==> src/rtl/eth_pkg.sv <==
// eth_pkg: Ethernet framing constants and the GMII transmit state encoding
// shared by the transmit framer and its CRC helper.
package eth_pkg;

  localparam logic [7:0]  ETH_PREAMBLE_BYTE = 8'h55;
  localparam logic [7:0]  ETH_SFD_BYTE      = 8'hD5;
  localparam logic [31:0] ETH_CRC_POLY      = 32'hEDB88320;
  localparam logic [31:0] ETH_CRC_INIT      = 32'hFFFFFFFF;

  typedef enum logic [2:0] {
    TX_IDLE,
    TX_PREAMBLE,
    TX_SFD,
    TX_PAYLOAD,
    TX_PAD,
    TX_FCS,
    TX_DRAIN,
    TX_IFG
  } tx_state_t;

  // Byte counter increment that sticks at 2047 instead of wrapping.
  function automatic logic [10:0] sat_inc11(input logic [10:0] v);
    return (v == 11'h7FF) ? v : v + 11'd1;
  endfunction

endpackage

==> src/rtl/crc32_d8.sv <==
// crc32_d8: one byte of reflected CRC-32 (Ethernet polynomial), purely combinational.
module crc32_d8
  import eth_pkg::*;
(
  input  logic [31:0] crc_in,
  input  logic [7:0]  data_in,
  output logic [31:0] crc_out
);

  logic [31:0] c;

  // Data bits enter LSB first, matching the on-wire bit order.
  always_comb begin
    c = crc_in;
    for (int i = 0; i < 8; i++) begin
      c = (c >> 1) ^ (ETH_CRC_POLY & {32{c[0] ^ data_in[i]}});
    end
    crc_out = c;
  end

endmodule

==> src/rtl/gmii_frame_tx.sv <==
// gmii_frame_tx: GMII transmit framer (preamble, SFD, payload, pad, IFG).
// Define GMII_TX_FCS_EN to compute and append the CRC-32 FCS in hardware.
module gmii_frame_tx
  import eth_pkg::*;
#(
  parameter int PREAMBLE_LEN = 7,
  parameter int MIN_PAYLOAD  = 60,
  parameter int IFG_CYCLES   = 12
) (
  input  logic       gmii_clk_in,
  input  logic       rst_n,
  input  logic [7:0] s_data,
  input  logic       s_valid,
  input  logic       s_last,
  output logic       s_ready,
  output logic [7:0] gmii_data_out,
  output logic       gmii_valid_out,
  output logic       gmii_error_out,
  output logic       busy,
  output logic       frame_done,
  output logic       underflow
);

  tx_state_t   state_q, state_d;
  logic [15:0] cyc_q, cyc_d;
  logic [10:0] cnt_q, cnt_d, cnt_inc;
  logic [7:0]  data_d;
  logic        valid_d, err_d, done_d, uf_d;

`ifdef GMII_TX_FCS_EN
  localparam bit        FCS_ON    = 1'b1;
  localparam tx_state_t BODY_EXIT = TX_FCS;

  logic [31:0] crc_q, crc_next;
  logic [7:0]  fcs_byte;
  logic        crc_en;

  crc32_d8 u_crc (
    .crc_in  (crc_q),
    .data_in (data_d),
    .crc_out (crc_next)
  );

  assign crc_en   = ((state_q == TX_PAYLOAD) && s_valid) || (state_q == TX_PAD);
  assign fcs_byte = 8'(~crc_q >> {cyc_q[1:0], 3'b000});

  always_ff @(posedge gmii_clk_in) begin
    if (!rst_n || state_q == TX_IDLE) crc_q <= ETH_CRC_INIT;
    else if (crc_en)                  crc_q <= crc_next;
  end
`else
  localparam bit        FCS_ON    = 1'b0;
  localparam tx_state_t BODY_EXIT = TX_IFG;
`endif

  assign cnt_inc = sat_inc11(cnt_q);
  assign busy    = (state_q != TX_IDLE);
  assign s_ready = (state_q == TX_PAYLOAD) || (state_q == TX_DRAIN);

  // Each state computes the byte for its own cycle; the registers below
  // present it one edge later, giving the one-cycle payload latency.
  always_comb begin
    state_d = state_q;
    cyc_d   = cyc_q;
    cnt_d   = cnt_q;
    data_d  = 8'h00;
    valid_d = 1'b0;
    err_d   = 1'b0;
    done_d  = 1'b0;
    uf_d    = 1'b0;
    case (state_q)
      TX_IDLE: begin
        cyc_d = '0;
        cnt_d = '0;
        if (s_valid) state_d = TX_PREAMBLE;
      end
      TX_PREAMBLE: begin
        data_d  = ETH_PREAMBLE_BYTE;
        valid_d = 1'b1;
        if (cyc_q == 16'(PREAMBLE_LEN - 1)) begin
          cyc_d   = '0;
          state_d = TX_SFD;
        end else begin
          cyc_d = cyc_q + 16'd1;
        end
      end
      TX_SFD: begin
        data_d  = ETH_SFD_BYTE;
        valid_d = 1'b1;
        state_d = TX_PAYLOAD;
      end
      TX_PAYLOAD: begin
        valid_d = 1'b1;
        if (s_valid) begin
          data_d = s_data;
          cnt_d  = cnt_inc;
          if (s_last) begin
            if (cnt_inc < 11'(MIN_PAYLOAD)) begin
              state_d = TX_PAD;
            end else begin
              state_d = BODY_EXIT;
              done_d  = !FCS_ON;
            end
          end
        end else begin
          err_d   = 1'b1;
          uf_d    = 1'b1;
          state_d = TX_DRAIN;
        end
      end
      TX_PAD: begin
        valid_d = 1'b1;
        cnt_d   = cnt_inc;
        if (cnt_inc >= 11'(MIN_PAYLOAD)) begin
          state_d = BODY_EXIT;
          done_d  = !FCS_ON;
        end
      end
`ifdef GMII_TX_FCS_EN
      TX_FCS: begin
        data_d  = fcs_byte;
        valid_d = 1'b1;
        if (cyc_q[1:0] == 2'd3) begin
          cyc_d   = '0;
          done_d  = 1'b1;
          state_d = TX_IFG;
        end else begin
          cyc_d = cyc_q + 16'd1;
        end
      end
`endif
      TX_DRAIN: begin
        if (s_valid && s_last) state_d = TX_IFG;
      end
      TX_IFG: begin
        if (cyc_q == 16'(IFG_CYCLES - 1)) begin
          cyc_d   = '0;
          state_d = TX_IDLE;
        end else begin
          cyc_d = cyc_q + 16'd1;
        end
      end
      default: state_d = TX_IDLE;
    endcase
  end

  always_ff @(posedge gmii_clk_in) begin
    if (!rst_n) begin
      state_q        <= TX_IDLE;
      cyc_q          <= '0;
      cnt_q          <= '0;
      gmii_data_out  <= 8'h00;
      gmii_valid_out <= 1'b0;
      gmii_error_out <= 1'b0;
      frame_done     <= 1'b0;
      underflow      <= 1'b0;
    end else begin
      state_q        <= state_d;
      cyc_q          <= cyc_d;
      cnt_q          <= cnt_d;
      gmii_data_out  <= data_d;
      gmii_valid_out <= valid_d;
      gmii_error_out <= err_d;
      frame_done     <= done_d;
      underflow      <= uf_d;
    end
  end

endmodule
==> config.mk <==
export PLATFORM = ihp-sg13g2
export DESIGN_NAME = gmii_frame_tx
export DESIGN_NICKNAME = d
export VERILOG_FILES = /design/src/rtl/eth_pkg.sv /design/src/rtl/crc32_d8.sv /design/src/rtl/gmii_frame_tx.sv
export SDC_FILE = /design/constraint.sdc
export NUM_CORES = 1
export LEC_CHECK = 0
export ABC_AREA = 1
export CAP_MARGIN = 20
export CORE_ASPECT_RATIO = 0.5
export CORE_UTILIZATION = 25
export DETAILED_ROUTE_END_ITERATION = 16
export DONT_BUFFER_PORTS = 1
export SLEW_MARGIN = 30
export SYNTH_ARGS = -nofsm -noshare
export SYNTH_HDL_FRONTEND = slang
export SYNTH_SLANG_ARGS = --single-unit
==> constraint.sdc <==
create_clock -name gmii_clk_in -period 2.1 [get_ports gmii_clk_in]
set_clock_uncertainty 0.05 [all_clocks]
set_input_delay 0.21 -clock gmii_clk_in [delete_from_list [all_inputs] [get_ports gmii_clk_in]]
set_output_delay 0.21 -clock gmii_clk_in [all_outputs]
set_load 0.005 [all_outputs]
==> summary.txt, run 1 <==
Timing
  • Fmax achieved: 571.0 MHz
  • Tightest Pin Transition: between 0.2 and 0.3 ns
  • Pins Over Slew Limit: 0
  • Minimum clock period: 1.751 ns
  • Final critical-path share of the clock period: 0.8340
  • Pins over their fanout limit: 0
  • Final setup viols: 0
  • Total Negative Setup Slacks: 0 ns
  • RSZ-0062 raised after global routing: no
  • Fin. Hold Viols: 0
  • Relative slew margins: 0.8975

Synth
  • Area share of the leading cell type in the synthesized netlist: 0.4877
  • Post-synth top flop: sg13g2_dfrbpq_1
  • Total of warnings raised by yosys: 1
  • Number of distinct standard cells referenced by the synthesized netlist: 25
  • Post-synth design cell area: 4119 sq um
  • Multiplexer area fraction after synthesis: 0
  • Fraction of synthesized cell area in xor and xnor cells: 0.02467
  • Largest area contributor in the synthesized netlist: sg13g2_dfrbpq_1
  • Top area cells in the synthesized netlist: sg13g2_dfrbpq_1 (49%), sg13g2_nand2_1 (8.6%), sg13g2_a21oi_1 (6.2%)
  • Fraction of the yosys area taken by sequential cells: 0.4877
  • Fraction of the mapped netlist area in simple logic gates: 0.2652
  • Number of storage elements in the synthesis netlist: 41
  • Average instance area after synthesis: 14.30 sq um
  • Combinational family with the most area after synthesis: simple AND/OR/NAND/NOR gates
  • Gate count of the mapped netlist: 288
  • Compound-Gate Fraction of Synth Area: 0.1501

Floorplan
  • Top Ports: 26
  • Total number of tap cells: 0
  • Die footprint: 27230 sq um
  • Die width: 216.5 microns
  • Starting density of the core: 0.2618
  • Site row count: 23
  • Die Y: 125.8 microns
  • Core area: 15730 sq um

Clocking
  • Clock-pin slew reported for the worst setup and hold paths after clock tree synthesis: ~0.030 ns
  • Buffer cell driving the clock tree root: sg13g2_buf_8
  • Clock latency of the later-clocked register in the worst-skew pair: ~0.17 ns
  • Count of clock tree sinks: between 40 and 50
  • Clock tree from TritonCTS: done
  • Clk buf depth: 2
  • Post-CTS Setup Repair Bufs: 0
  • Post-CTS Hold Buffers: 0
  • Number of gates resized after cts: 0
  • Number of CTS-inserted buffers: 9
  • CTS H-tree depth: 3

GRT
  • First-pass GRT wire length: 10790 microns
  • Overflow left after global routing: 0
  • Total global routing track utilization: 0.03487
  • Number of global-route vias before repair: 1871
  • Antenna violations before repair: 0
  • Largest net degree at the start of global routing: 11

Critical path
  • Type of element capturing the critical path: flop
  • Crit Reg-Reg Startpoint: cyc_q[0]$_SDFFE_PN0P_
  • Arr. time, crit path: roughly 1.8 ns
  • Cell Chain, Critical Path: nand2_2 -> nor2_2 -> nand2_2 -> nor2_2 -> nand3_1 -> nor2_2 -> nand2_2 -> nor2_2 -> nand3_1 -> nor2_2 -> nand2_2 -> nor2_2 -> nand3_1 -> nand2_1 -> nor2_1
  • CP Max Fanout: 5
  • Crit-path leading delay family: simple AND/OR/NAND/NOR gates
  • Required time of the critical path: 2.11 ns
  • Critical path start-end classification: reg -> reg
  • Most common cell on crit path: sg13g2_nor2_2
  • CP Launch Type: flop
  • CP max-delay cell: sg13g2_dfrbpq_1
  • Launching element of the worst setup path: cyc_q[0]$_SDFFE_PN0P_
  • Crit-path max cell delay: 0.23 ns
  • Crit path buf inv count: 0

Power
  • Cell-internal power: 1613 uW
  • Static Leakage: approximately 0.70 uW
  • Proportion of power drawn by flip-flops and latches: 0.562
  • Worst vdd ir: around 11 mV
  • Pwr Total: 2162 uW
  • Switching share of power: 0.2538
  • Power per cell area: between 400 and 500 nW/um^2
  • Part of the total power dissipated in combinational logic: 0.191
  • Switching Power: 548.8 uW
  • Part of the power in the clock network: 0.247

Placement
  • Placed instance count: 329
  • Weighted congestion reported at the end of routability-driven placement: slightly below 0.5
  • Number of buffers added on ports: 0
  • HPWL reported at the end of detailed placement: 5184 microns

Finish
  • Commonest cells after routing, fill and taps aside: sg13g2_nand2_1 (49), sg13g2_inv_1 (44), sg13g2_dfrbpq_1 (41), sg13g2_tiehi (41), sg13g2_nor2_1 (31)
  • Final standard cell count with taps included and fillers excluded: 345
  • Fraction of layout cells with a size suffix above 1: 0.06957
  • Nets: 352
  • Synthesis-to-layout area growth: 12.91%
  • Most common library cell in the layout ignoring fill and taps: sg13g2_nand2_1
  • Final antenna diode count: 0

Worst hold path
  • Worst hold path class: in -> reg
  • Launch point of the worst hold path: s_valid

Routing
  • Wirelength per Cell: roughly 19 microns
  • Number of iterations in the first detailed-routing pass: 4
  • ANT nets after route: 0
  • Number of remaining DRC errors: 0
  • DR iter-0 viols: ~100
  • Via count normalized by instance count: 5.371
  • Detailed-route wire length: 6588 microns
  • Vias: 1853

Run status
  • Result of the run: completed

Job
  • Count of maximum capacitance violations: 0
-- worst register-to-register path, stage delays in order, from the launching register on --
cell	delay, ns
sg13g2_dfrbpq_1	0.23
sg13g2_nand2_2	0.10
sg13g2_nor2_2	0.08
sg13g2_nand2_2	0.08
sg13g2_nor2_2	0.08
sg13g2_nand3_1	0.15
sg13g2_nor2_2	0.12
sg13g2_nand2_2	0.07
sg13g2_nor2_2	0.09
sg13g2_nand3_1	0.15
sg13g2_nor2_2	0.11
sg13g2_nand2_2	0.08
sg13g2_nor2_2	0.07
sg13g2_nand3_1	0.07
sg13g2_nand2_1	0.05
sg13g2_nor2_1	0.03
-- routing by layer --
layer   GRT usage  up-vias  part of all wire  wire length, microns
Metal1          -     1042                 -                     -
Metal5          0        -                 0                     0
Metal2    0.08116      796              0.51                  3346
Metal3    0.06072       15              0.48                  3183
Metal4          0        0            0.0087                    57
-- power groups by stage --
stage	Sequential [uW]	Clock [uW]	Combinational, uW
floorplan	1210	0	310
global placement	1230	0	405
detailed placement	1230	0	408
CTS	1220	554	410
global route	1220	579	471
finish	1210	535	413
-- cell type report --
type | count | area, sq um
tie | 41 | 297.6
sequential | 41 | 2009
clock buffer | 9 | 212.3
fill | 1072 | 11080
inverter | 37 | 201.4
clock inverter | 7 | 38.10
multi-input combinational | 199 | 1813
timing repair buffer | 11 | 79.83
-- worst paths after layout --
check / endpoint / slack (ns) / cells past startpoint
hold reg to reg: cyc_q[12]$_SDFFE_PN0P_ / 0.25 / 2
setup / recovery: cyc_q[15]$_SDFFE_PN0P_ / 0.35 / 15
hold / removal: underflow$_SDFF_PN0_ / 0.04 / 1
setup reg to reg: cyc_q[15]$_SDFFE_PN0P_ / 0.35 / 15
-- Yosys cell counts, drive strengths merged (3+ instances only) --
library cell and n:
nor2 37, nand2 56, a22oi 11, inv 37, nand2b 5, nand4 5
a21oi 28, nor3 11, buf 10, xor2 3, o21ai 11, a221oi 3
a21o 8, nor2b 3, nand3 12, xnor2 4, dfrbpq 41
-- flip-flops by register name, indices dropped and copies added, names as in the netlist --
name	count
cyc_q	16
cnt_q	11
gmii_data_out	8
state_q	3
frame_done	1
gmii_valid_out	1
underflow	1
-- stage by stage --
step	util	instance area [sq um]	hold slack, ns	setup slack, ns
floorplan	-	4409	0.2181	0.5822
finish	0.2956	4650	0.04429	0.3487
global placement	0.2797	4400	0.2218	0.4249
detailed placement	0.2797	4400	0.2235	0.3833
global route	0.2956	4650	0.02775	0.1358
CTS	0.2956	4650	0.02962	0.3684
-- cells by family (layout without fill, tap and decap cells) --
logic type,count (synthesis),after routing
xor gates and xnor gates,7,7
AOI/OAI and AO/OA,61,61
DFF,41,41
other,1,41
and+or+nand+nor,131,131
buffers and inverters,47,64
Power figures use the tool's default switching activity.
==> inputs of run 2 (changes only) <==
--- a/config.mk
+++ b/config.mk
@@ -5,7 +5,7 @@
 export SDC_FILE = /design/constraint.sdc
 export NUM_CORES = 1
 export LEC_CHECK = 0
-export ABC_AREA = 1
+export ABC_AREA = 0
 export CAP_MARGIN = 20
 export CORE_ASPECT_RATIO = 0.5
 export CORE_UTILIZATION = 25
==> constraint.sdc (replaced) <==
create_clock -name gmii_clk_in -period 1.65 [get_ports gmii_clk_in]
set_clock_uncertainty 0.05 [all_clocks]
set_input_delay 0.165 -clock gmii_clk_in [delete_from_list [all_inputs] [get_ports gmii_clk_in]]
set_output_delay 0.165 -clock gmii_clk_in [all_outputs]
set_load 0.005 [all_outputs]
==> summary.txt, run 2 <==
Run status
  • Result of the run: completed

Critical path
  • CP Launch Type: flop
  • Crit-path max cell delay: 0.24 ns
  • CP max-delay cell: sg13g2_dfrbpq_1
  • Required time of the critical path: 1.67 ns
  • Arr. time, crit path: 1.38 ns
  • Critical path start-end classification: reg -> reg
  • CP Max Fanout: 8
  • Crit path buf inv count: 2
  • Cell Chain, Critical Path: and2_1 -> o21ai_1 -> buf_1 -> buf_1 -> o21ai_1 -> mux2_1 -> and2_1
  • Type of element capturing the critical path: flop
  • Crit-path leading delay family: buffers and inverters

Floorplan
  • Die footprint: 28530 sq um
  • Core area: 16940 sq um
  • Top Ports: 26
  • Total number of tap cells: 0
  • Site row count: 24
  • Die width: 222.0 microns
  • Starting density of the core: 0.2581
  • Die Y: 128.5 microns

Synth
  • Top area cells in the synthesized netlist: sg13g2_dfrbpq_1 (46%), sg13g2_o21ai_1 (8.1%), sg13g2_a21oi_1 (6.2%)
  • Post-synth top flop: sg13g2_dfrbpq_1
  • Post-synth design cell area: 4373 sq um
  • Average instance area after synthesis: 14.82 sq um
  • Largest area contributor in the synthesized netlist: sg13g2_dfrbpq_1
  • Fraction of the yosys area taken by sequential cells: 0.4594
  • Area share of the leading cell type in the synthesized netlist: 0.4594
  • Top cells by instance count after synthesis: sg13g2_dfrbpq_1 (41), sg13g2_o21ai_1 (39), sg13g2_a21oi_1 (30)
  • Most frequent cell after synthesis: sg13g2_dfrbpq_1
  • Total of warnings raised by yosys: 1
  • Gate count of the mapped netlist: a little under 300
  • Number of storage elements in the synthesis netlist: 41
  • Number of distinct standard cells referenced by the synthesized netlist: 31

Clocking
  • Clock latency of the later-clocked register in the worst-skew pair: 0.18 ns
  • CTS H-tree depth: 3
  • Clock tree from TritonCTS: done
  • Count of clock tree sinks: 41
  • Buffer cell driving the clock tree root: sg13g2_buf_8
  • Clock-pin slew reported for the worst setup and hold paths after clock tree synthesis: 0.03 ns
  • Number of CTS-inserted buffers: 9
  • Clk buf depth: 2

Routing
  • Number of iterations in the first detailed-routing pass: 4
  • Metal3 wirelength from detailed routing: between 3000 and 4000 microns
  • Detailed-route wire length: between 7000 and 8000 microns
  • Wirelength per Cell: 22.10 microns
  • DR iter-0 viols: 152
  • Number of remaining DRC errors: 0
  • ANT nets after route: 0
  • Via count normalized by instance count: 6.014
  • Detail Route Metal4 WL: slightly above 80 microns
  • Metal2 Routed Length: 4003 microns
  • Vias: 2141

GRT
  • GR Metal3 Demand/Resource: 0.06691
  • First-pass GRT wire length: 13250 microns
  • Number of global-route vias before repair: 2196
  • Total global routing track utilization: 0.04020
  • Largest net degree at the start of global routing: 12
  • Overflow left after global routing: 0
  • Grt Metal4 use: 0
  • Metal2 GRT Util: 0.09737
  • Antenna violations before repair: 0
  • Most used routing layer in global routing: Metal2

Finish
  • Synthesis-to-layout area growth: 13.19%
  • Area of all placed cells without fillers: 4950 sq um
  • Register Area: 2009 sq um
  • Nets: 363
  • Max reg flops: 16
  • Largest registers: cyc_q x16, cnt_q x11, gmii_data_out x8
  • Final-layout fill cell count: 1179
  • Largest register by flop count: cyc_q
  • Fraction of layout cells with a size suffix above 1: 0.03090
  • Commonest cells after routing, fill and taps aside: sg13g2_dfrbpq_1 (41), sg13g2_tiehi (41), sg13g2_o21ai_1 (39), sg13g2_a21oi_1 (30), sg13g2_nor2_1 (28)
  • Multi-input gate area: 2165 sq um
  • Final standard cell count with taps included and fillers excluded: 356
  • Final antenna diode count: 0

Power
  • Switching Power: a little under 500 uW
  • Power per cell area: 487.1 nW/um^2
  • Part of the power in the clock network: 0.287
  • Switching share of power: 0.2051
  • Cell-internal power: 1916 uW
  • Proportion of power drawn by flip-flops and latches: 0.595
  • Static Leakage: 0.7569 uW
  • Worst vdd ir: 7.836 mV
  • Part of the total power dissipated in combinational logic: 0.118
  • Pwr Total: 2411 uW

Timing
  • Minimum clock period: ~1.4 ns
  • Fin. Hold Viols: 0
  • Final critical-path share of the clock period: 0.8286
  • Pins over their fanout limit: 0
  • Fmax achieved: 731.5 MHz
  • Final setup viols: 0
  • RSZ-0062 raised after global routing: no
  • Relative slew margins: 0.8497
  • Total Negative Setup Slacks: 0 ns
  • Tightest Pin Transition: 0.3770 ns
  • Pins Over Slew Limit: 0

Placement
  • Number of buffers added on ports: 0
  • HPWL reported at the end of detailed placement: 5965 microns
  • Weighted congestion reported at the end of routability-driven placement: 0.4355
  • Placed instance count: 339
  • Placed instance area: 4683 sq um

Worst hold path
  • Worst hold path class: in -> reg

Job
  • Count of maximum capacitance violations: 0
run 2: area by class of cell:
| type | count | area share |
|---|---|---|
| timing repair buffer | 22 | 0.03409 |
| clock buffer | 9 | 0.04289 |
| inverter | 11 | 0.01210 |
| sequential | 41 | 0.4058 |
| clock inverter | 7 | 0.007698 |
| multi-input combinational | 225 | 0.4373 |
| tie | 41 | 0.06012 |
run 2: per-stage QoR:
step	setup slack (ns)	utilization	hold slack [ns]
detailed placement	0.2976	0.2765	0.1841
global route	0.1554	0.2922	0.007443
floorplan	0.4206	-	0.2015
CTS	0.2888	0.2922	0.01505
finish	0.2829	0.2922	0.02640
global placement	0.2746	0.2765	0.1867
run 2: cell families (layout without fill, tap and decap cells):
logic type	count (synthesis)	count (layout)	share of synthesized area
muxes	5	5	0.02075
AOI/OAI and AO/OA	86	86	0.1908
xor gates and xnor gates	3	3	0.009959
other	1	41	0.001660
DFF	41	41	0.4594
buffers and inverters	28	49	0.04399
and+or+nand+nor	131	131	0.2735
run 2: path summary, 6_finish.rpt:
| check | slack, ns | cells after the start | to | startpoint |
|---|---|---|---|---|
| setup reg to reg | 0.28 | 7 | cyc_q[10]$_SDFFE_PN0P_ | state_q[2]$_SDFFE_PN0P_ |
| hold / removal | 0.03 | 1 | gmii_data_out[3]$_SDFF_PN0_ | s_data[3] |
| setup / recovery | 0.28 | 7 | cyc_q[10]$_SDFFE_PN0P_ | state_q[2]$_SDFFE_PN0P_ |
| hold reg to reg | 0.29 | 2 | cyc_q[14]$_SDFFE_PN0P_ | cyc_q[14]$_SDFFE_PN0P_ |
run 2: power groups by stage:
| stage | clock network, uW | registers [uW] | logic [uW] |
|---|---|---|---|
| floorplan | 0 | 1430 | 223 |
| global placement | 0 | 1450 | 278 |
| detailed placement | 0 | 1450 | 279 |
| CTS | 710 | 1430 | 283 |
| global route | 750 | 1440 | 323 |
| finish | 693 | 1430 | 284 |
run 2: metal layers:
metal   vias to the layer above  share of wire
Metal5                        -              0
Metal4                        0          0.010
Metal3                       16           0.48
Metal2                      971           0.51
Metal1                     1154              -
run 2: what timing repair did:
| action | 4_1_cts | 5_1_grt |
|---|---|---|
| resized for setup | 0 | 0 |
| hold buffers | 1 | 0 |
| hold endpoints to repair | 1 | 0 |
| setup buffers | 0 | 0 |
==> inputs of run 3 (changes only) <==
==> constraint.sdc (replaced) <==
create_clock -name gmii_clk_in -period 1.3 [get_ports gmii_clk_in]
set_clock_uncertainty 0.05 [all_clocks]
set_input_delay 0.13 -clock gmii_clk_in [delete_from_list [all_inputs] [get_ports gmii_clk_in]]
set_output_delay 0.13 -clock gmii_clk_in [all_outputs]
set_load 0.005 [all_outputs]
==> summary.txt, run 3 (synthesized netlist as in run 2, its figures left out) <==
Run status
  • Result of the run: completed

Floorplan
  • Site row count: 24
  • Top Ports: 26
  • Die Y: 128.5 microns
  • Die width: about 220 microns
  • Total number of tap cells: 0
  • Die footprint: 28530 sq um
  • Core area: 16940 sq um
  • Starting density of the core: 0.2581

Timing
  • Tightest Pin Transition: 0.2240 ns
  • Final critical-path share of the clock period: 0.9317
  • Fin. Hold Viols: 0
  • Minimum hold slack: 0.01912 ns
  • Minimum clock period: between 1 and 1.5 ns
  • Pins Over Slew Limit: 0
  • Final setup viols: 0
  • RSZ-0062 raised after global routing: yes
  • Setup slack of the critical path after layout: 0.08876 ns
  • Relative slew margins: 0.9106
  • Fmax achieved: 825.6 MHz
  • Pins over their fanout limit: 0

Clocking
  • Buffer cell driving the clock tree root: sg13g2_buf_8
  • Count of clock tree sinks: 41
  • CTS H-tree depth: 3
  • Clock latency of the later-clocked register in the worst-skew pair: 0.17 ns
  • Number of CTS-inserted buffers: 9
  • Clk buf depth: 2
  • Clock-pin slew reported for the worst setup and hold paths after clock tree synthesis: roughly 0.03 ns
  • Clock tree from TritonCTS: done

GRT
  • Overflow left after global routing: 0
  • First-pass GRT wire length: 13820 microns
  • Largest net degree at the start of global routing: 12
  • Number of global-route vias before repair: 2290
  • Antenna violations before repair: 0
  • Total global routing track utilization: 0.04200

Job
  • Count of maximum capacitance violations: 0

Placement
  • Weighted congestion reported at the end of routability-driven placement: 0.4355
  • Worst slack at placement: between 0.06 and 0.07 ns
  • Number of buffers added on ports: 0
  • Placed instance area: 4808 sq um
  • HPWL reported at the end of detailed placement: 6127 microns

Power
  • Static Leakage: roughly 0.74 uW
  • Power per cell area: just under 600 nW/um^2
  • Worst vdd ir: between 10 and 15 mV

Finish
  • Commonest cells after routing, fill and taps aside: sg13g2_dfrbpq_1 (41), sg13g2_tiehi (41), sg13g2_o21ai_1 (39), sg13g2_a21oi_1 (30), sg13g2_buf_1 (30)
  • Largest register by flop count: cyc_q
  • Post-Route Utilization: 0.3103
  • Area of all placed cells without fillers: around 5300 sq um
  • Max reg flops: 16
  • Fraction of layout cells with a size suffix above 1: 0.07368
  • Register Area: between 2000 and 2500 sq um
  • Final-layout fill cell count: 1149
  • Nets: 387
  • Synthesis-to-layout area growth: 20.21%
  • Multi-input gate area: approximately 2200 sq um
  • Final antenna diode count: 0
  • Largest registers: cyc_q x16, cnt_q x11, gmii_data_out x8

Worst hold path
  • Launch point of the worst hold path: s_valid
  • Worst hold path class: in -> reg

Critical path
  • Critical path start-end classification: reg -> reg
  • Type of element capturing the critical path: flop
  • CP Launch Type: flop
  • Arr. time, crit path: between 1 and 1.5 ns
  • Required time of the critical path: 1.28 ns
  • Crit Reg-Reg Startpoint: state_q[1]$_SDFFE_PN0P_
  • Launching element of the worst setup path: state_q[1]$_SDFFE_PN0P_
  • CP Max Fanout: 5

Routing
  • Wirelength per Cell: 22.05 microns
  • ANT nets after route: 0
  • Metal2 Routed Length: 4305 microns
  • Number of remaining DRC errors: 0
  • Detail Route Metal4 WL: about 150 microns
  • Number of iterations in the first detailed-routing pass: 4
  • Max layer used: Metal4
  • DR iter-0 viols: 139
  • Vias: 2247
  • Detailed-route wire length: 8379 microns
  • Via count normalized by instance count: 5.913
  • Metal3 wirelength from detailed routing: just under 4000 microns
## run 3: cell types whose count changed in the layout (fill, tap and decap cells not counted), sizes merged
cell,previous run,this run
dlygate4sd3,1,7
buf,30,48
## run 3: report_power, final
part | switching, uW | total (uW) | internal (uW)
registers | 26.4 | 1810 | 1780
clock network | 354 | 880 | 525
logic | 265 | 430 | 165
total | 645 | 3120 | 2470
## run 3: worst paths after layout
check        cells after the start                           to  slack [ns]
min                              2  gmii_data_out[2]$_SDFF_PN0_        0.02
max                              7      state_q[0]$_SDFFE_PN0P_        0.09
max reg2reg                      7      state_q[0]$_SDFFE_PN0P_        0.09
min reg2reg                      2       cyc_q[13]$_SDFFE_PN0P_        0.28
## run 3: through the flow
step                      total power (uW)  std cells   TNS (ns)
after floorplan                       2101        335          0
after global routing                  3262        380  -0.002566
final                                 3120        380          0
after detailed placement              2220        355          0
after CTS                             3135        377          0
after global placement                2219        355          0
## run 3: per-layer routing
metal,vias up,global-route usage
Metal2,1020,0.1034
Metal5,-,0
Metal1,1194,-
Metal4,0,0
Metal3,33,0.06861
## run 3: cell type report
| class | instances | area share |
|---|---|---|
| Timing Repair Buffer | 46 | 0.07974 |
| Clock buffer | 9 | 0.04039 |
| Tie cell | 41 | 0.05661 |
| Multi-Input combinational cell | 225 | 0.4225 |
| Sequential cell | 41 | 0.3821 |
| Inverter | 11 | 0.01139 |
| Clock inverter | 7 | 0.007249 |
## run 3: critical path, cell delays in order (launching register included)
cell and delay (ns):
sg13g2_dfrbpq_1 0.22, sg13g2_buf_1 0.15, sg13g2_nor3_1 0.06, sg13g2_a21o_1 0.12
sg13g2_a221oi_1 0.18, sg13g2_buf_1 0.12, sg13g2_and2_1 0.09, sg13g2_a221oi_1 0.08
## run 3: timing repair
action,in CTS,in global routing
endpoints found under the setup margin,0,15
setup buffers,0,2
resized for setup,0,13
hold buffers,6,1
endpoints found under the hold margin,8,1
